## src/rtl/phys_reg_ready_table_mp.sv

```systemverilog
// ---------------------------------------------------------------------------
// phys_reg_ready_table_mp
//
// Multi-way physical register ready table. One ready bit per physical
// register, read by DISPATCH_WAYS dispatch slots (two sources each), cleared
// by each slot's newly allocated destination, and set by NUM_COMPLETE_BUSES
// completion buses. Branch checkpoints snapshot the table so a mispredict can
// roll the ready state back in a single cycle.
//
// Ports:
//   CLK                              clock, rising edge
//   nRST                             synchronous reset, active-high
//   DUT_error                        registered protocol-violation pulse
//   dispatch_source_0/1_phys_reg_tag per-way source tags (packed, way 0 low)
//   dispatch_source_0/1_ready        per-way source ready, combinational
//   dispatch_dest_write              per-way destination clear enable
//   dispatch_dest_phys_reg_tag       per-way destination tag to clear
//   complete_bus_valid               per-bus completion valid
//   complete_bus_dest_phys_reg_tag   per-bus completed tag to mark ready
//   checkpoint_save_valid/index      snapshot the post-update table into a slot
//   checkpoint_restore_valid/index   mispredict: reload the table from a slot
// ---------------------------------------------------------------------------
module phys_reg_ready_table_mp #(
    parameter int NUM_PHYS_REGS      = 64,
    parameter int DISPATCH_WAYS      = 2,
    parameter int NUM_COMPLETE_BUSES = 2,
    parameter int NUM_CHECKPOINTS    = 4,
    localparam int TW                = $clog2(NUM_PHYS_REGS),
    localparam int CW                = $clog2(NUM_CHECKPOINTS)
) (
    input  logic                            CLK,
    input  logic                            nRST,
    output logic                            DUT_error,
    input  logic [DISPATCH_WAYS*TW-1:0]      dispatch_source_0_phys_reg_tag,
    output logic [DISPATCH_WAYS-1:0]         dispatch_source_0_ready,
    input  logic [DISPATCH_WAYS*TW-1:0]      dispatch_source_1_phys_reg_tag,
    output logic [DISPATCH_WAYS-1:0]         dispatch_source_1_ready,
    input  logic [DISPATCH_WAYS-1:0]         dispatch_dest_write,
    input  logic [DISPATCH_WAYS*TW-1:0]      dispatch_dest_phys_reg_tag,
    input  logic [NUM_COMPLETE_BUSES-1:0]    complete_bus_valid,
    input  logic [NUM_COMPLETE_BUSES*TW-1:0] complete_bus_dest_phys_reg_tag,
    input  logic                            checkpoint_save_valid,
    input  logic [CW-1:0]                   checkpoint_save_index,
    input  logic                            checkpoint_restore_valid,
    input  logic [CW-1:0]                   checkpoint_restore_index
);

    logic [NUM_PHYS_REGS-1:0] ready_table;
    logic [NUM_PHYS_REGS-1:0] table_next;
    logic [NUM_PHYS_REGS-1:0] complete_mask;
    logic [NUM_PHYS_REGS-1:0] clear_mask;
    logic [NUM_PHYS_REGS-1:0] checkpoint_table [NUM_CHECKPOINTS];
    logic [NUM_CHECKPOINTS-1:0] checkpoint_valid;

    logic restore_hit;
    logic restore_bad;
    logic dup_clear;
    logic dup_bus;
    logic error_next;

    // One-hot union of every tag broadcast by a valid completion bus.
    always_comb begin
        complete_mask = '0;
        for (int b = 0; b < NUM_COMPLETE_BUSES; b++) begin
            if (complete_bus_valid[b]) begin
                complete_mask[complete_bus_dest_phys_reg_tag[b*TW +: TW]] = 1'b1;
            end
        end
    end

    // Source reads walk the ways oldest first. "older" accumulates the dest
    // clears of earlier ways only, so a way never sees its own clear but does
    // see that an older instruction in the same group reallocated the tag.
    always_comb begin
        logic [NUM_PHYS_REGS-1:0] older;
        older                   = '0;
        dispatch_source_0_ready = '0;
        dispatch_source_1_ready = '0;
        for (int w = 0; w < DISPATCH_WAYS; w++) begin
            dispatch_source_0_ready[w] =
                (ready_table[dispatch_source_0_phys_reg_tag[w*TW +: TW]] |
                 complete_mask[dispatch_source_0_phys_reg_tag[w*TW +: TW]]) &
                ~older[dispatch_source_0_phys_reg_tag[w*TW +: TW]];
            dispatch_source_1_ready[w] =
                (ready_table[dispatch_source_1_phys_reg_tag[w*TW +: TW]] |
                 complete_mask[dispatch_source_1_phys_reg_tag[w*TW +: TW]]) &
                ~older[dispatch_source_1_phys_reg_tag[w*TW +: TW]];
            if (dispatch_dest_write[w]) begin
                older[dispatch_dest_phys_reg_tag[w*TW +: TW]] = 1'b1;
            end
        end
        clear_mask = older;
    end

    // Protocol checks: duplicate dest clears and duplicate completion tags.
    always_comb begin
        dup_clear = 1'b0;
        dup_bus   = 1'b0;
        for (int i = 0; i < DISPATCH_WAYS; i++) begin
            for (int j = i + 1; j < DISPATCH_WAYS; j++) begin
                if (dispatch_dest_write[i] && dispatch_dest_write[j] &&
                    (dispatch_dest_phys_reg_tag[i*TW +: TW] ==
                     dispatch_dest_phys_reg_tag[j*TW +: TW])) begin
                    dup_clear = 1'b1;
                end
            end
        end
        for (int i = 0; i < NUM_COMPLETE_BUSES; i++) begin
            for (int j = i + 1; j < NUM_COMPLETE_BUSES; j++) begin
                if (complete_bus_valid[i] && complete_bus_valid[j] &&
                    (complete_bus_dest_phys_reg_tag[i*TW +: TW] ==
                     complete_bus_dest_phys_reg_tag[j*TW +: TW])) begin
                    dup_bus = 1'b1;
                end
            end
        end
    end

    // Table next state. A good restore replaces the table (plus this cycle's
    // completions, which the snapshot would otherwise miss); a restore to a
    // never-saved slot freezes the table. Otherwise set then clear, so a
    // freshly allocated dest wins over a stale completion of the same tag.
    always_comb begin
        restore_hit = checkpoint_restore_valid &  checkpoint_valid[checkpoint_restore_index];
        restore_bad = checkpoint_restore_valid & ~checkpoint_valid[checkpoint_restore_index];
        if (restore_hit) begin
            table_next = checkpoint_table[checkpoint_restore_index] | complete_mask;
        end else if (restore_bad) begin
            table_next = ready_table;
        end else begin
            table_next = (ready_table | complete_mask) & ~clear_mask;
        end
        error_next = restore_bad | dup_clear | dup_bus;
    end

    // Live table and error flag.
    always_ff @(posedge CLK) begin
        if (nRST) begin
            ready_table <= '1;
            DUT_error   <= 1'b0;
        end else begin
            ready_table <= table_next;
            DUT_error   <= error_next;
        end
    end

    // Checkpoint slots absorb every completion so a later restore does not
    // lose results that landed after the snapshot. Any restore in flight
    // takes priority over a save in the same cycle.
    always_ff @(posedge CLK) begin
        if (nRST) begin
            for (int c = 0; c < NUM_CHECKPOINTS; c++) begin
                checkpoint_table[c] <= '1;
            end
            checkpoint_valid <= '0;
        end else begin
            for (int c = 0; c < NUM_CHECKPOINTS; c++) begin
                if (checkpoint_save_valid && !checkpoint_restore_valid &&
                    (checkpoint_save_index == CW'(c))) begin
                    checkpoint_table[c] <= table_next;
                    checkpoint_valid[c] <= 1'b1;
                end else begin
                    checkpoint_table[c] <= checkpoint_table[c] | complete_mask;
                end
            end
        end
    end

endmodule

```

## config.mk

```make
export PLATFORM = ihp-sg13g2
export DESIGN_NAME = phys_reg_ready_table_mp
export DESIGN_NICKNAME = d
export VERILOG_FILES = /design/src/rtl/phys_reg_ready_table_mp.sv
export SDC_FILE = /design/constraint.sdc
export NUM_CORES = 1
export LEC_CHECK = 0
export BUFFER_PORTS_ARGS = -buffer_cell sg13g2_buf_2
export CAP_MARGIN = 5
export CORE_MARGIN = 20
export CORE_UTILIZATION = 55
export CTS_CLUSTER_DIAMETER = 100
export DETAILED_ROUTE_END_ITERATION = 10
export PLACE_DENSITY = 0.76
export SYNTH_ARGS = -nofsm -noshare
export SYNTH_HDL_FRONTEND = slang
export SYNTH_SLANG_ARGS = --single-unit
```

## constraint.sdc

```tcl
create_clock -name CLK -period 1.4 [get_ports CLK]
set_input_delay 0.14 -clock CLK [delete_from_list [all_inputs] [get_ports CLK]]
set_output_delay 0.14 -clock CLK [all_outputs]
set_load 0.005 [all_outputs]
```

## ihp-sg13g2_excerpts/config.mk

```make
# From ihp-sg13g2/config.mk (excerpt)
# A value set with ?= is a default, which the design's own settings replace.
export DONT_USE_CELLS += \
sg13g2_lgcp_1 \
sg13g2_sighold \
sg13g2_slgcp_1 \
sg13g2_dfrbp_2
export IO_PLACER_V ?= Metal2
export IO_PLACER_H ?= Metal3
export MIN_ROUTING_LAYER    ?= Metal2
export MAX_ROUTING_LAYER    ?= Metal5
```

## ihp-sg13g2_excerpts/tech.lef

```lef
# From ihp-sg13g2/lef/sg13g2_tech.lef (excerpt)
LAYER Metal1
  TYPE ROUTING ;
  DIRECTION HORIZONTAL ;
  PITCH 0.42 ;
  WIDTH 0.16 ;
END Metal1
LAYER Metal2
  TYPE ROUTING ;
  DIRECTION VERTICAL ;
  PITCH 0.48 ;
  WIDTH 0.20 ;
END Metal2
LAYER Metal3
  TYPE ROUTING ;
  DIRECTION HORIZONTAL ;
  PITCH 0.42 ;
  WIDTH 0.20 ;
END Metal3
LAYER Metal4
  TYPE ROUTING ;
  DIRECTION VERTICAL ;
  PITCH 0.48 ;
  WIDTH 0.20 ;
END Metal4
LAYER Metal5
  TYPE ROUTING ;
  DIRECTION HORIZONTAL ;
  PITCH 0.42 ;
  WIDTH 0.20 ;
END Metal5
# From ihp-sg13g2/lef/sg13g2_stdcell.lef (excerpt)
SITE CoreSite
  CLASS CORE ;
  SIZE 0.48 BY 3.78 ;
END CoreSite
```

## ihp-sg13g2_excerpts/setRC.tcl

```tcl
# From ihp-sg13g2/setRC.tcl (excerpt)
# kohm/um and pF/um, for estimates until the routed wires are extracted.
set_layer_rc -layer Metal2 -resistance 2.53519E-03 -capacitance 1.69121E-04
set_layer_rc -layer Metal3 -resistance 1.54329E-03 -capacitance 1.82832E-04
set_layer_rc -layer Metal4 -resistance 6.31424E-04 -capacitance 1.66454E-04
set_layer_rc -layer Metal5 -resistance 6.84051E-04 -capacitance 8.57431E-05
set_wire_rc -signal -resistance 2.07259E-03 -capacitance 1.73072E-04
set_wire_rc -clock -resistance 2.48603E-03 -capacitance 1.44812E-04
```

## ihp-sg13g2_excerpts/cells.lib

```liberty
/* Parts of the Liberty data used for synthesis and timing (excerpt, values as in the source). It
   holds, for a selection of cell families, the type with the most total area after synthesis of the
   first run. It also covers part of the worst setup path after layout of the first run. Some of
   that path's arcs have their delay table, with only the index points near the path's slews and
   loads. Where several tables fit an arc's edges, the slowest sets its delay; tables that set no
   delay on this path are left out. Everything else is left out. */
/* ihp-sg13g2/lib/sg13g2_stdcell_typ_1p20V_25C.lib */
library (sg13g2_stdcell_typ_1p20V_25C) {
  delay_model : table_lookup;
  capacitive_load_unit (1,pf);
  leakage_power_unit : "1pW";
  time_unit : "1ns";
  voltage_unit : "1V";
  nom_temperature : 25;
  nom_voltage : 1.2;
  operating_conditions (sg13g2_stdcell_typ_1p20V_25C) {
    process : 1;
    temperature : 25;
    voltage : 1.2;
  }
  lu_table_template (TIMING_DELAY_7x7ds1) {
    variable_1 : input_net_transition;
    variable_2 : total_output_net_capacitance;
  }
  cell (sg13g2_a221oi_1) {
    area : 14.5152;
    pin (Y) {
      direction : "output";
      function : "!((A1*A2)+(B1*B2)+C1)";
      timing () {
        related_pin : "C1";
        timing_sense : negative_unate;
        timing_type : combinational;
        when : "(!A1 * !A2 * B1 * !B2)";
        cell_rise (TIMING_DELAY_7x7ds1) {
          index_1 ("0.0186, 0.0966, 0.174");
          index_2 ("0.001, 0.0234");
          values ( \
            "0.0608354, 0.227885", \
            "0.0892334, 0.26018", \
            "0.109292, 0.292247" \
          );
        }
      }
    }
    pin (A1) {
      direction : "input";
      capacitance : 0.00296655;
      rise_capacitance : 0.00294125;
      fall_capacitance : 0.00299185;
    }
    pin (A2) {
      direction : "input";
      capacitance : 0.00300247;
      rise_capacitance : 0.00305076;
      fall_capacitance : 0.00295419;
    }
    pin (B1) {
      direction : "input";
      capacitance : 0.00292453;
      rise_capacitance : 0.00291621;
      fall_capacitance : 0.00293285;
    }
    pin (B2) {
      direction : "input";
      capacitance : 0.00302059;
      rise_capacitance : 0.00308525;
      fall_capacitance : 0.00295594;
    }
    pin (C1) {
      direction : "input";
      capacitance : 0.0028559;
      rise_capacitance : 0.00293337;
      fall_capacitance : 0.00277843;
    }
  }
  cell (sg13g2_a22oi_1) {
    area : 10.8486;
    cell_leakage_power : 138.865;
    pin (Y) {
      direction : "output";
      function : "!((A1*A2)+(B1*B2))";
      timing () {
        related_pin : "B2";
        timing_sense : negative_unate;
        timing_type : combinational;
        when : "(A1 * !A2)";
        cell_fall (TIMING_DELAY_7x7ds1) {
          index_1 ("0.0186, 0.0966");
          index_2 ("0.0234, 0.039");
          values ( \
            "0.128508, 0.192537", \
            "0.170419, 0.23514" \
          );
        }
      }
    }
    pin (A1) {
      direction : "input";
      capacitance : 0.00310361;
      rise_capacitance : 0.00308057;
      fall_capacitance : 0.00312665;
    }
    pin (A2) {
      direction : "input";
      capacitance : 0.00309569;
      rise_capacitance : 0.00314706;
      fall_capacitance : 0.00304433;
    }
    pin (B1) {
      direction : "input";
      capacitance : 0.00303787;
      rise_capacitance : 0.00317505;
      fall_capacitance : 0.0029007;
    }
    pin (B2) {
      direction : "input";
      capacitance : 0.00301539;
      rise_capacitance : 0.00307879;
      fall_capacitance : 0.002952;
    }
  }
  cell (sg13g2_buf_1) {
    area : 7.2576;
    pin (X) {
      direction : "output";
      function : "A";
      timing () {
        related_pin : "A";
        timing_sense : positive_unate;
        timing_type : combinational;
        cell_rise (TIMING_DELAY_7x7ds1) {
          index_1 ("0.0966, 0.174");
          index_2 ("0.001, 0.0234, 0.039");
          values ( \
            "0.0829743, 0.149228, 0.192875", \
            "0.103788, 0.170779, 0.214343" \
          );
        }
      }
    }
    pin (A) {
      direction : "input";
      capacitance : 0.00226339;
      rise_capacitance : 0.00229273;
      fall_capacitance : 0.00223405;
    }
  }
  cell (sg13g2_dfrbpq_1) {
    area : 48.9888;
    cell_leakage_power : 510.516;
    pin (Q) {
      direction : "output";
      function : "IQ";
    }
    pin (CLK) {
      direction : "input";
      capacitance : 0.00276968;
      rise_capacitance : 0.00296935;
      fall_capacitance : 0.00253673;
    }
    pin (D) {
      direction : "input";
      capacitance : 0.00141962;
      rise_capacitance : 0.00140953;
      fall_capacitance : 0.00142972;
    }
    pin (RESET_B) {
      direction : "input";
      capacitance : 0.00508666;
      rise_capacitance : 0.00509659;
      fall_capacitance : 0.00507838;
    }
    ff (IQ,IQN) {
      clear : "RESET_B'";
      clocked_on : "CLK";
      next_state : "D";
    }
  }
  cell (sg13g2_mux4_1) {
    area : 38.1024;
    cell_leakage_power : 464.975;
    pin (X) {
      direction : "output";
      function : "(A0*(!S0*!S1))+(A1*(S0*!S1))+(A2*(!S0*S1))+(A3*(S0*S1))";
    }
    pin (A0) {
      direction : "input";
      capacitance : 0.0027824;
      rise_capacitance : 0.00282588;
      fall_capacitance : 0.00273892;
    }
    pin (A1) {
      direction : "input";
      capacitance : 0.00275974;
      rise_capacitance : 0.00280055;
      fall_capacitance : 0.00271894;
    }
    pin (A2) {
      direction : "input";
      capacitance : 0.00278105;
      rise_capacitance : 0.0028228;
      fall_capacitance : 0.0027393;
    }
    pin (A3) {
      direction : "input";
      capacitance : 0.00284281;
      rise_capacitance : 0.00288339;
      fall_capacitance : 0.00280222;
    }
    pin (S0) {
      direction : "input";
      capacitance : 0.00824878;
      rise_capacitance : 0.00983066;
      fall_capacitance : 0.0066669;
    }
    pin (S1) {
      direction : "input";
      capacitance : 0.00501805;
      rise_capacitance : 0.0050733;
      fall_capacitance : 0.0049628;
    }
  }
  cell (sg13g2_nand2b_2) {
    area : 14.5152;
    pin (Y) {
      direction : "output";
      function : "!(!A_N*B)";
      timing () {
        related_pin : "A_N";
        timing_sense : positive_unate;
        timing_type : combinational;
        cell_fall (TIMING_DELAY_7x7ds1) {
          index_1 ("0.0186, 0.0966");
          index_2 ("0.001, 0.0468");
          values ( \
            "0.0842136, 0.188233", \
            "0.122387, 0.226631" \
          );
        }
      }
    }
    pin (A_N) {
      direction : "input";
      capacitance : 0.00219968;
      rise_capacitance : 0.00223209;
      fall_capacitance : 0.00216728;
    }
    pin (B) {
      direction : "input";
      capacitance : 0.00561566;
      rise_capacitance : 0.00570838;
      fall_capacitance : 0.00552294;
    }
  }
  cell (sg13g2_nor2_1) {
    area : 7.2576;
    cell_leakage_power : 82.9235;
    pin (Y) {
      direction : "output";
      function : "!(A+B)";
      timing () {
        related_pin : "B";
        timing_sense : negative_unate;
        timing_type : combinational;
        cell_fall (TIMING_DELAY_7x7ds1) {
          index_1 ("0.0186, 0.0966, 0.174");
          index_2 ("0.001, 0.0234");
          values ( \
            "0.0219387, 0.0737406", \
            "0.0431965, 0.119781", \
            "0.0545436, 0.154157" \
          );
        }
      }
    }
    pin (A) {
      direction : "input";
      capacitance : 0.00304068;
      rise_capacitance : 0.00301218;
      fall_capacitance : 0.00306918;
    }
    pin (B) {
      direction : "input";
      capacitance : 0.00291906;
      rise_capacitance : 0.00299277;
      fall_capacitance : 0.00284534;
    }
  }
  cell (sg13g2_o21ai_1) {
    area : 9.072;
    pin (Y) {
      direction : "output";
      function : "!((A1+A2)*B1)";
      timing () {
        related_pin : "A1";
        timing_sense : negative_unate;
        timing_type : combinational;
        cell_fall (TIMING_DELAY_7x7ds1) {
          index_1 ("0.0966, 0.174, 0.3294");
          index_2 ("0.001, 0.0234");
          values ( \
            "0.0732122, 0.176555", \
            "0.089886, 0.206298", \
            "0.11147, 0.254549" \
          );
        }
      }
    }
    pin (A1) {
      direction : "input";
      capacitance : 0.00337155;
      rise_capacitance : 0.00346418;
      fall_capacitance : 0.00327892;
    }
    pin (A2) {
      direction : "input";
      capacitance : 0.0033406;
      rise_capacitance : 0.00352754;
      fall_capacitance : 0.00315366;
    }
    pin (B1) {
      direction : "input";
      capacitance : 0.00320963;
      rise_capacitance : 0.00329962;
      fall_capacitance : 0.00311964;
    }
  }
  cell (sg13g2_or2_1) {
    area : 9.072;
    cell_leakage_power : 114.895;
    pin (X) {
      direction : "output";
      function : "(A+B)";
    }
    pin (A) {
      direction : "input";
      capacitance : 0.00246875;
      rise_capacitance : 0.0024593;
      fall_capacitance : 0.00247819;
    }
    pin (B) {
      direction : "input";
      capacitance : 0.00229712;
      rise_capacitance : 0.00234896;
      fall_capacitance : 0.00224527;
    }
  }
}
```

# [Word-level counts from Yosys, hierarchy flattened]
# Memories as Yosys holds them, arrays and structs flattened.
# Index checks and enable logic that the tools add are counted.
# W data, S select, Z words.
[word_totals] register_bits=69 latchBits=0 mem_bits_rw=256 rom_bits=128 input_bits=60 out_inout_bits=5 wordCells=151 memories=3
[memory_table] memory="checkpoint_table" depth=4 word_bits=64 rd=5 rd_clocked_by_memory_dff=0 wr=4 line_no="52" rtl="logic [NUM_PHYS_REGS-1:0] checkpoint_table [NUM_CHECKPOINTS];"
[memory_table] memory="(no name shown)" depth=64 word_bits=1 rd=1 rd_clocked_by_memory_dff=0 wr=0 line_no="87" rtl="~older[dispatch_source_1_phys_reg_tag[w*TW +: TW]];"
[memory_table] memory="(no name shown)" depth=64 word_bits=1 rd=1 rd_clocked_by_memory_dff=0 wr=0 line_no="83" rtl="~older[dispatch_source_0_phys_reg_tag[w*TW +: TW]];"
[op_classes] add_sub_neg=0 n_mul=0 div=0 n_lt_le_gt_ge=13 n_eq_ne=5 shift=0 mux=74 bitwise=35 n_reduce_logical=15
[ops] cell="$mux W64" n=14
[ops] cell="$or A64 B64 Y64" n=8
[ops] cell="$and A64 B64 Y64" n=1
[ops] cell="$not A64 Y64" n=1
[ops] cell="$bmux W1 S6" n=10
[ops] cell="$lt A6 B7 Y1 const B" n=8
[ops] cell="$mux W1" n=45
[ops] cell="$demux W1 S6" n=4
[ops] cell="$ge A6 B1 Y1 const B" n=4
[ops] cell="$or A1 B1 Y1" n=14
[ops] cell="$logic_and A1 B1 Y1" n=13
[ops] cell="$eq A6 B6 Y1" n=2
[ops] cell="$and A1 B1 Y1" n=6
[ops] cell="$not A1 Y1" n=5
[ops] cell="$eq A2 B2 Y1 const B" n=2
[ops] cell="$lt A2 B3 Y1 const B" n=1
[ops] cell="$bmux W1 S2" n=1
[ops] cell="$eq A2 B1 Y1 const B" n=1
[ops] cell="$logic_not A2 Y1" n=1
[ops] cell="$logic_not A1 Y1" n=1

# [Depth between registers and ports, before layout]
# Gate-level depths: netlist of the first run.
[logic_depth] ltp_word=13 depth_mapped=13 ltp_nobuf=8

# [Least setup slack after synthesis of the first run]
# OpenSTA, ideal clock, no wires.
[synth_timing] path_type="input port to output port" start="input complete_bus_dest_phys_reg_tag[5]" end="output dispatch_source_1_ready[0]" arrival_ns=1.359 required_ns=1.260 setup_slack_ns=-0.099 stages=12 n_path_buf=4 cell_sequence="buf_16 nand2b_2 buf_8 nor2_2 buf_8 a22oi_1 buf_8 mux4_1 a22oi_1 nand4_1 nor2b_1 a221oi_1"
[synth_between] elab_chain_len=11
[synth_rtl] item="from (decl)" line_no="41" rtl="input logic [NUM_COMPLETE_BUSES*TW-1:0] complete_bus_dest_phys_reg_tag,"
[synth_rtl] item="$lt A6 B7 Y1 (implied by the code) or $ge A6 B1 Y1 (tied branches)" line_no="66" rtl="complete_mask[complete_bus_dest_phys_reg_tag[b*TW +: TW]] = 1'b1;"
[synth_rtl] item="$logic_and A1 B1 Y1 (implied by the code)" line_no="66"
[synth_rtl] item="$mux W1 (implied by the code)" line_no="66"
[synth_rtl] item="$demux W1 S6 *" line_no="66"
[synth_rtl] item="$mux W64 *" line_no="65" rtl="if (complete_bus_valid[b]) begin"
[synth_rtl] item="$or A64 B64 Y64 (no source line)"
[synth_rtl] item="$mux W64 *" line_no="65"
[synth_rtl] item="$bmux W1 S6 *" line_no="86" rtl="complete_mask[dispatch_source_1_phys_reg_tag[w*TW +: TW]]) &"
[synth_rtl] item="$mux W1 (implied by the code) *" line_no="86"
[synth_rtl] item="$or A1 B1 Y1 *" line_no="85" rtl="(ready_table[dispatch_source_1_phys_reg_tag[w*TW +: TW]] |"
[synth_rtl] item="$and A1 B1 Y1 *" line_no="86"
[synth_rtl] item="to (decl)" line_no="37" rtl="output logic [DISPATCH_WAYS-1:0] dispatch_source_1_ready,"
# Every way passes the cells marked *; elsewhere a longest branch is shown, timed or not. The select of a mux whose other input is x is not followed.

# [Worst setup path in the final report of the first run]
[layout_timing] start="input complete_bus_dest_phys_reg_tag[6]" end="output dispatch_source_1_ready[0]"
[layout_between] elab_chain_len=10
[layout_rtl] item="$lt A6 B7 Y1 (implied by the code) or $ge A6 B1 Y1 (tied branches)" line_no="66"
[layout_rtl] item="$logic_and A1 B1 Y1 (implied by the code)" line_no="66"
[layout_rtl] item="$mux W1 (implied by the code)" line_no="66"
[layout_rtl] item="$demux W1 S6 *" line_no="66"
[layout_rtl] item="$or A64 B64 Y64 (no source line) *"
[layout_rtl] item="$mux W64 *" line_no="65"
[layout_rtl] item="$bmux W1 S6 *" line_no="86"
[layout_rtl] item="$mux W1 (implied by the code) *" line_no="86"
[layout_rtl] item="$or A1 B1 Y1 *" line_no="85"
[layout_rtl] item="$and A1 B1 Y1 *" line_no="86"
# Marked as above.

# [The excerpt's cells in the synthesized netlist of the first run]
[synth_cell_usage] cell="dfrbpq_1" n=325 area_um2=15921.4
[synth_cell_usage] cell="mux4_1" n=139 area_um2=5296.2
[synth_cell_usage] cell="a22oi_1" n=331 area_um2=3590.9
[synth_cell_usage] cell="or2_1" n=306 area_um2=2776.0
[synth_cell_usage] cell="nor2_1" n=354 area_um2=2569.2
[synth_cell_usage] cell="a221oi_1" n=154 area_um2=2235.3
[synth_cell_usage] cell="buf_1" n=198 area_um2=1437.0
[synth_cell_usage] cell="o21ai_1" n=57 area_um2=517.1
[synth_cell_usage] cell="nand2b_2" n=5 area_um2=72.6
[synth_cell_usage] cell="other types (32)" n=939 area_um2=9874.0
[synth_cell_usage] cell="total" n=2808 area_um2=44289.7

# [Worst setup path after layout of the first run, arc by arc]
# Loads are pin plus wire capacitance. Wire resistance can move a delay away from a plain table lookup.
[layout_path_start] path_type="input port to output port" input_arrival_ns=0.1400
[layout_path_arcs] cell="buf_16" arc="A->X" edges="fall->fall" input_wire_delay_ns=0.0003 input_transition_ns=0.0007 fanout=3 output_load_pF=0.0164 cell_delay_ns=0.0573
[layout_path_arcs] cell="nand2b_2" arc="A_N->Y" edges="fall->fall" input_wire_delay_ns=0.0003 input_transition_ns=0.0185 fanout=7 output_load_pF=0.0334 cell_delay_ns=0.1574
[layout_path_arcs] cell="buf_1" arc="A->X" edges="fall->fall" input_wire_delay_ns=0.0007 input_transition_ns=0.1132 fanout=1 output_load_pF=0.0092 cell_delay_ns=0.1106
[layout_path_arcs] cell="nor2_2" arc="A->Y" edges="fall->rise" input_wire_delay_ns=0.0001 input_transition_ns=0.0396 fanout=5 output_load_pF=0.0347 cell_delay_ns=0.1471
[layout_path_arcs] cell="buf_1" arc="A->X" edges="rise->rise" input_wire_delay_ns=0.0007 input_transition_ns=0.1564 fanout=1 output_load_pF=0.0079 cell_delay_ns=0.1195
[layout_path_arcs] cell="a22oi_1" arc="B2->Y" edges="rise->fall" input_wire_delay_ns=0.0001 input_transition_ns=0.0449 fanout=2 output_load_pF=0.0234 cell_delay_ns=0.1426
[layout_path_arcs] cell="buf_1" arc="A->X" edges="fall->fall" input_wire_delay_ns=0.0004 input_transition_ns=0.1619 fanout=2 output_load_pF=0.0159 cell_delay_ns=0.1407
[layout_path_arcs] cell="a221oi_1" arc="B2->Y" edges="fall->rise" input_wire_delay_ns=0.0001 input_transition_ns=0.0603 fanout=1 output_load_pF=0.0098 cell_delay_ns=0.2016
[layout_path_arcs] cell="o21ai_1" arc="A1->Y" edges="rise->fall" input_wire_delay_ns=0.0001 input_transition_ns=0.1850 fanout=1 output_load_pF=0.0142 cell_delay_ns=0.1613
[layout_path_arcs] cell="nand4_1" arc="C->Y" edges="fall->rise" input_wire_delay_ns=0.0003 input_transition_ns=0.1151 fanout=1 output_load_pF=0.0044 cell_delay_ns=0.0812
[layout_path_arcs] cell="nor2_1" arc="B->Y" edges="rise->fall" input_wire_delay_ns=0.0000 input_transition_ns=0.0588 fanout=1 output_load_pF=0.0042 cell_delay_ns=0.0421
[layout_path_arcs] cell="a221oi_1" arc="C1->Y" edges="fall->rise" input_wire_delay_ns=0.0000 input_transition_ns=0.0527 fanout=1 output_load_pF=0.0168 cell_delay_ns=0.1918
[layout_path_arcs] cell="buf_2" arc="A->X" edges="rise->rise" input_wire_delay_ns=0.0005 input_transition_ns=0.2658 fanout=1 output_load_pF=0.0047 cell_delay_ns=0.1445
[layout_path_arcs] cell="buf_2" arc="A->X" edges="rise->rise" input_wire_delay_ns=0.0000 input_transition_ns=0.0332 fanout=1 output_load_pF=0.0081 cell_delay_ns=0.0739
[layout_capture] arrival_ns=1.9153 required_ns=1.2600 setup_slack_ns=-0.6553

==> impl_metrics.toml, run 1 <==
[timing]
tightest_slew_ns = 0.420
drv_fanout = 0
max_slew_margin_pct = 83.3
fmax_ghz = 0.487
fin_ws_ns = -0.655
setup_violations = 287
hold_viol = 0
fin_crit_ns = 2.06
drv_slew = 0
clock_skew_ns = 0.00816
tns_ns = -28.43
rsz0062_at_grt = "true"
fin_crit_sh_pct = 147

[power]
p_leak_nw = 1870
peakVddDrop_v = 0.0154
powerDensity_nw_per_um2 = 437

[layout]
num_antenna_cells = 0
fillers = 3400
mostFrequentLayoutCells = "675 x buf_1, 339 x nor2_1, 331 x a22oi_1"
mostFrequentLayoutCell = "buf_1"
layout.nets = 3942
drive_above_1_share_pct = 17.4
final_area_um2 = 57000
finalNonFillerCells = 3890
syn_to_final_growth_pct = 28.7

[route]
drc = 0
dr_wl_metal4_mm = 18.5
dr.pass1.iters = 5
route.metal3.wl_mm = 53.4
vias_per_cell = 6.99
wl_per_cell_um = 33.7
first_iter_violations = 2948
ant_nets = 0
drt-metal2-wl_mm = 56.5
drt-total-wl_mm = 131
vias = 27200

[synth]
yosysTopAreaCell = "dfrbpq_1"
yosys_warnings = 1
synth-seq-cells = 325
synth.cell_area_um2 = 44300
synth_top_area_share_pct = 35.9
yosysSeqAreaShare_pct = 35.9
muxShareOfSynthArea_pct = 12.7
syn_inst = 2808
synth_cell_types = 41
synth.avg_cell_area_um2 = 15.8
synth-simple-area-share_pct = 22.8
synth_compound_area_share_pct = 16.5
synth_area_leaders = "dfrbpq_1 36%, mux4_1 12%, a22oi_1 8.1%"
synth_comb_area_leader = "simple AND/OR/NAND/NOR gates"
synth_xor_area_share_pct = 0.655

[cts]
cts_tree = "built"
htree_levels = 3
clockRootBuffer = "buf_16"
clk_latency_ns = 0.29
cts_buffers = 52
ctsHoldBuffers = 0
clock_sinks = 325
clockBufferDepth = 3
clkTransAtPathRegs_ns = 0.02

[global_route]
grt_usage_pct = 15.6
antenna_found_initial = 0
grt_overflow_total = 0
grt_pass1_vias = 25353
grt_start_max_net_pins = 9
grt_pass1_wl_mm = 188

[outcome]
outcome = "complete, but fails checks"
violations = "negative setup slack"

[placement]
postPlaceCellArea_um2 = 51800
port_buffers = 64
place.gp.congestion = 0.680
hpwl_mm = 99.6
place_inst = 3700

[die]
core_um2 = 79200
dieArea_um2 = 105000
start_util_pct = 55.9
die_h_um = 324
tapCellCount = 0
pin_count = 65
die_x_um = 324
fp-row-count = 74

[min_path]
whs_path_depth = 2
min_from = "nRST"
whs_endpoint = "checkpoint_table[3][60]$_DFF_P_"
hold_path.class = "in2reg"

[setup_path]
worst-r2r-cell-count = 10
crit_type = "in2out"
startpoint_type = "input pin"
r2r_slack_ns = -0.18
r2r-end = "checkpoint_table[0][8]$_SDFF_PN1_"
crit_required_ns = 1.26
crit_arrival_ns = 1.92
worstSetupEndpointType = "output port"
critPathMaxFanout = 7
r2r_start = "checkpoint_valid[3]$_SDFFE_PP0P_"

[run]
max-cap-violations = 0
==> per-stage QoR <==
step / hold slack (ns) / util, % / power, mW / worst slack (ns)
after CTS: 0.125 / 70.7 / 24.6 / -0.576
after global placement: 0.354 / 65.4 / 15.3 / -0.707
after detailed placement: 0.359 / 65.4 / 15.4 / -0.734
after floorplan: 0.282 / - / 14.2 / -0.0704
final: 0.159 / 72.0 / 24.9 / -0.655
after global routing: 0.109 / 72.0 / 25.5 / -0.699
==> synthesized netlist by cell type <==
cell type and count:
buf_4 50, a21oi_1 75, or4_1 2, buf_16 1
inv_1 42, buf_1 198, nand2b_1 138, buf_2 164
nand2b_2 5, o21ai_1 57, nor3_2 3, nand3b_1 13
and4_1 6, a21o_1 16, tiehi 1, nand4_1 24
inv_2 5, nand2_1 46, xor2_1 9, mux2_1 19
nor4_1 16, nor2b_1 70, inv_4 5, a22oi_1 331
nand2_2 4, xnor2_1 11, nor2_1 354, nor4_2 2
buf_8 42, nor2b_2 1, nor2_2 10, dfrbpq_1 325
nor3_1 49, and2_1 55, a21oi_2 7, a221oi_1 154
or3_1 5, or2_1 306, and3_1 11, mux4_1 139
nand3_1 37
==> layer usage <==
layer | up-vias | part of all wire, % | track usage [%]
Metal2 | 12325 | 43 | 36.3
Metal5 | - | 2.0 | 0.458
Metal3 | 2388 | 41 | 24.0
Metal1 | 12230 | - | -
Metal4 | 257 | 14 | 3.06
==> how the worst max path moves through the flow <==
stage                                             startpoint                         end  slack, ns
after global routing                   complete_bus_valid[1]  dispatch_source_1_ready[0]      -0.70
after CTS                         ready_table[25]$_SDFF_PP1_  dispatch_source_1_ready[0]      -0.58
after detailed placement   complete_bus_dest_phys_reg_tag[8]  dispatch_source_1_ready[0]      -0.73
after floorplan           complete_bus_dest_phys_reg_tag[11]  dispatch_source_1_ready[0]      -0.07
final                      complete_bus_dest_phys_reg_tag[6]  dispatch_source_1_ready[0]      -0.66
after global placement     complete_bus_dest_phys_reg_tag[8]  dispatch_source_1_ready[0]      -0.71
==> report_power, final <==
part | internal [mW] | switching [mW]
Combinational | 1.87 | 2.03
Sequential | 11.8 | 0.128
Clock | 6.13 | 2.99
Total | 19.8 | 5.14
==> cell families (layout without fill, tap and decap cells) <==
kind of cell,Yosys count,in the layout
multiplexers,158,158
flip-flops,325,325
AND/OR/NAND/NOR,1157,1157
buffers and inverters,507,1265
other,1,325
AO/OA/AOI/OAI,640,640
XOR/XNOR,20,20
==> worst max-delay path, cell delays in order <==
cell and delay [ns]:
buf_16 0.06, nand2b_2 0.16, buf_1 0.11, nor2_2 0.15
buf_1 0.12, a22oi_1 0.14, buf_1 0.14, a221oi_1 0.20
o21ai_1 0.16, nand4_1 0.08, nor2_1 0.04, a221oi_1 0.19
buf_2 0.14, buf_2 0.07
==> timing repair <==
action,4_1_cts,5_1_grt
pin swaps,79,105
gates resized for setup,152,93
endpoints found under the setup margin,224,307
setup buffers,85,69
==> area by class of cell <==
cell class | instances | area [µm²] | area share, %
repair buffers | 1151 | 12000 | 21.0
flip-flops and latches | 325 | 15900 | 27.9
clock inverters | 3 | 23.6 | 0.0414
multi-input cells | 1975 | 23700 | 41.6
inverters | 52 | 319 | 0.560
clock buffers | 59 | 2680 | 4.69
tie cells | 325 | 2360 | 4.14
==> flip-flops by register name (all words and copies together), names as in the netlist <==
name,cells
ready_table,64
checkpoint_valid,4
DUT_error,1
checkpoint_table,256
Power figures use the tool's default switching activity.
==> inputs of run 2 (changes only) <==
- GPL_TIMING_DRIVEN: not set -> 0
==> run 2 against run 1 <==
Net effect:
- the run still ends with negative setup slack unresolved
- non-clock buffer count fell by 291
- die area is the same
- critical path depth is 1 lower
- total power increased by 1.7%
- worst setup slack got worse by 0.31 ns
- via count increased by 1.3%
- critical path type unchanged
- largest power group unchanged
==> impl_metrics.toml, run 2 (synthesized netlist as in run 1, its figures left out) <==
[outcome]
outcome = "complete, but fails checks"
violations = "negative setup slack"

[layout]
final_util_pct = 70.9
layout.nets = 3651
largest_reg_flops = 256
fillers = 3446
largest_registers = "checkpoint_table: 256 flops, ready_table: 64 flops, checkpoint_valid: 4 flops"
max_flop_register = "checkpoint_table"
num_antenna_cells = 0
mostFrequentLayoutCells = "372 x buf_1, 331 x a22oi_1, 330 x nor2_1"
syn_to_final_growth_pct = 26.8
mostFrequentLayoutCell = "buf_1"
drive_above_1_share_pct = 19.3

[global_route]
grt_usage_pct = 18.4
grt_start_max_net_pins = 9
antenna_found_initial = 0
grt_pass1_vias = 25477
grt_overflow_total = 0
grt_pass1_wl_mm = 211

[cts]
clockBufferDepth = 3
clock_sinks = 325
htree_levels = 3
cts_tree = "built"
clk_latency_ns = 0.29
cts_buffers = 52
ctsHoldBuffers = 0
clkTransAtPathRegs_ns = 0.02
clockRootBuffer = "buf_16"

[die]
start_util_pct = 55.9
tapCellCount = 0
core_um2 = 79200
die_h_um = 324
pin_count = 65
dieArea_um2 = 105000
die_x_um = 324
fp-row-count = 74

[min_path]
hold_path.class = "in2reg"

[power]
powerDensity_nw_per_um2 = 451
peakVddDrop_v = 0.00971
p_leak_nw = 1930

[timing]
whs_ns = 0.211
fin_ws_ns = -0.964
max_slew_margin_pct = 80.8
fin_crit_sh_pct = 169
setup_violations = 295
fin_crit_ns = 2.36
drv_fanout = 0
tightest_slew_ns = 0.480
drv_slew = 0
rsz0062_at_grt = "true"
hold_viol = 0
fmax_ghz = 0.423
clock_skew_ns = 0.00693
tns_ns = -34.76

[placement]
place.gp.congestion = 0.712
hpwl_mm = 116
port_buffers = 18

[route]
drt-total-wl_mm = 155
vias = 27563
wl_per_cell_um = 43.1
first_iter_violations = 3457
vias_per_cell = 7.66
drc = 0
ant_nets = 0
dr.pass1.iters = 6

[run]
max-cap-violations = 0

[setup_path]
crit_type = "in2out"
critPathMaxFanout = 8
crit_arrival_ns = 2.22
startpoint_type = "input pin"
r2r_slack_ns = -0.17
crit_required_ns = 1.26
worstSetupEndpointType = "output port"
==> run 2: cell count changes in the layout (fill, tap and decap cells not counted), moves of 6 or more <==
cell,before,now
nor2_2,25,34
and2_2,21,15
dfrbpq_2,9,3
buf_1,675,372
and2_1,34,40
nor2_1,339,330
buf_4,36,111
buf_2,301,224
buf_16,85,108
dfrbpq_1,316,322
buf_8,113,106
==> run 2: worst max-delay path, cell delays in order <==
cell,delay [ns]
buf_8,0.07
buf_16,0.08
nand2b_1,0.11
buf_8,0.10
buf_1,0.08
nor4_2,0.27
nor3_2,0.13
mux4_1,0.21
a22oi_1,0.10
nand4_1,0.33
nor2b_1,0.15
a221oi_1,0.29
buf_2,0.16
==> run 2: timing repair <==
item	4_1_cts	5_1_grt
pin swaps	73	129
gates resized for setup	442	196
setup endpoints to repair	328	325
setup buffers	125	81
hold endpoints to repair	0	0
==> run 2: layout make-up <==
class | instances | area [µm²] | share of cell area (%)
multi-input cells | 1975 | 23800 | 42.4
flip-flops and latches | 325 | 15900 | 28.4
repair buffers | 445 | 6010 | 10.7
plain buffers | 415 | 4990 | 8.88
clock buffers | 61 | 2750 | 4.89
tie cells | 325 | 2360 | 4.20
inverters | 52 | 332 | 0.591
clock inverters | 1 | 5.44 | 0.00969
==> run 2: power by group <==
| part | internal, mW | switching, mW | total, mW |
|---|---|---|---|
| sequential | 11.8 | 0.118 | 11.9 |
| combinational | 1.86 | 2.22 | 4.08 |
| clock | 6.28 | 3.09 | 9.37 |
| total | 19.9 | 5.43 | 25.3 |
==> run 2: layer usage <==
metal / vias to the layer above / GRT usage [%] / wire, µm
Metal4: 586 / 6.32 / 26000
Metal3: 2863 / 28.8 / 64100
Metal1: 11657 / - / -
Metal2: 12457 / 38.4 / 59100
Metal5: - / 1.24 / 5960
==> run 2: metrics by stage <==
stage	power [mW]	instance area [µm²]	setup WS [ns]	instances
2_1_floorplan	14.2	46700	-0.0704	3132
3_3_place_gp	15.0	46900	-0.800	3150
3_5_place_dp	15.3	48600	-1.29	3386
4_1_cts	24.9	54500	-0.766	3546
5_1_grt	25.8	56200	-0.832	3599
6_report	25.3	56200	-0.964	3599
==> run 2: final timing paths <==
path,start,end,cells past startpoint
setup / recovery,complete_bus_dest_phys_reg_tag[1],dispatch_source_1_ready[0],13
hold / removal,complete_bus_valid[0],DUT_error$_SDFF_PP0_,5
setup reg to reg,checkpoint_valid[2]$_SDFFE_PP0P_,checkpoint_table[3][31]$_DFF_P_,12
hold reg to reg,checkpoint_valid[1]$_SDFFE_PP0P_,checkpoint_valid[1]$_SDFFE_PP0P_,2
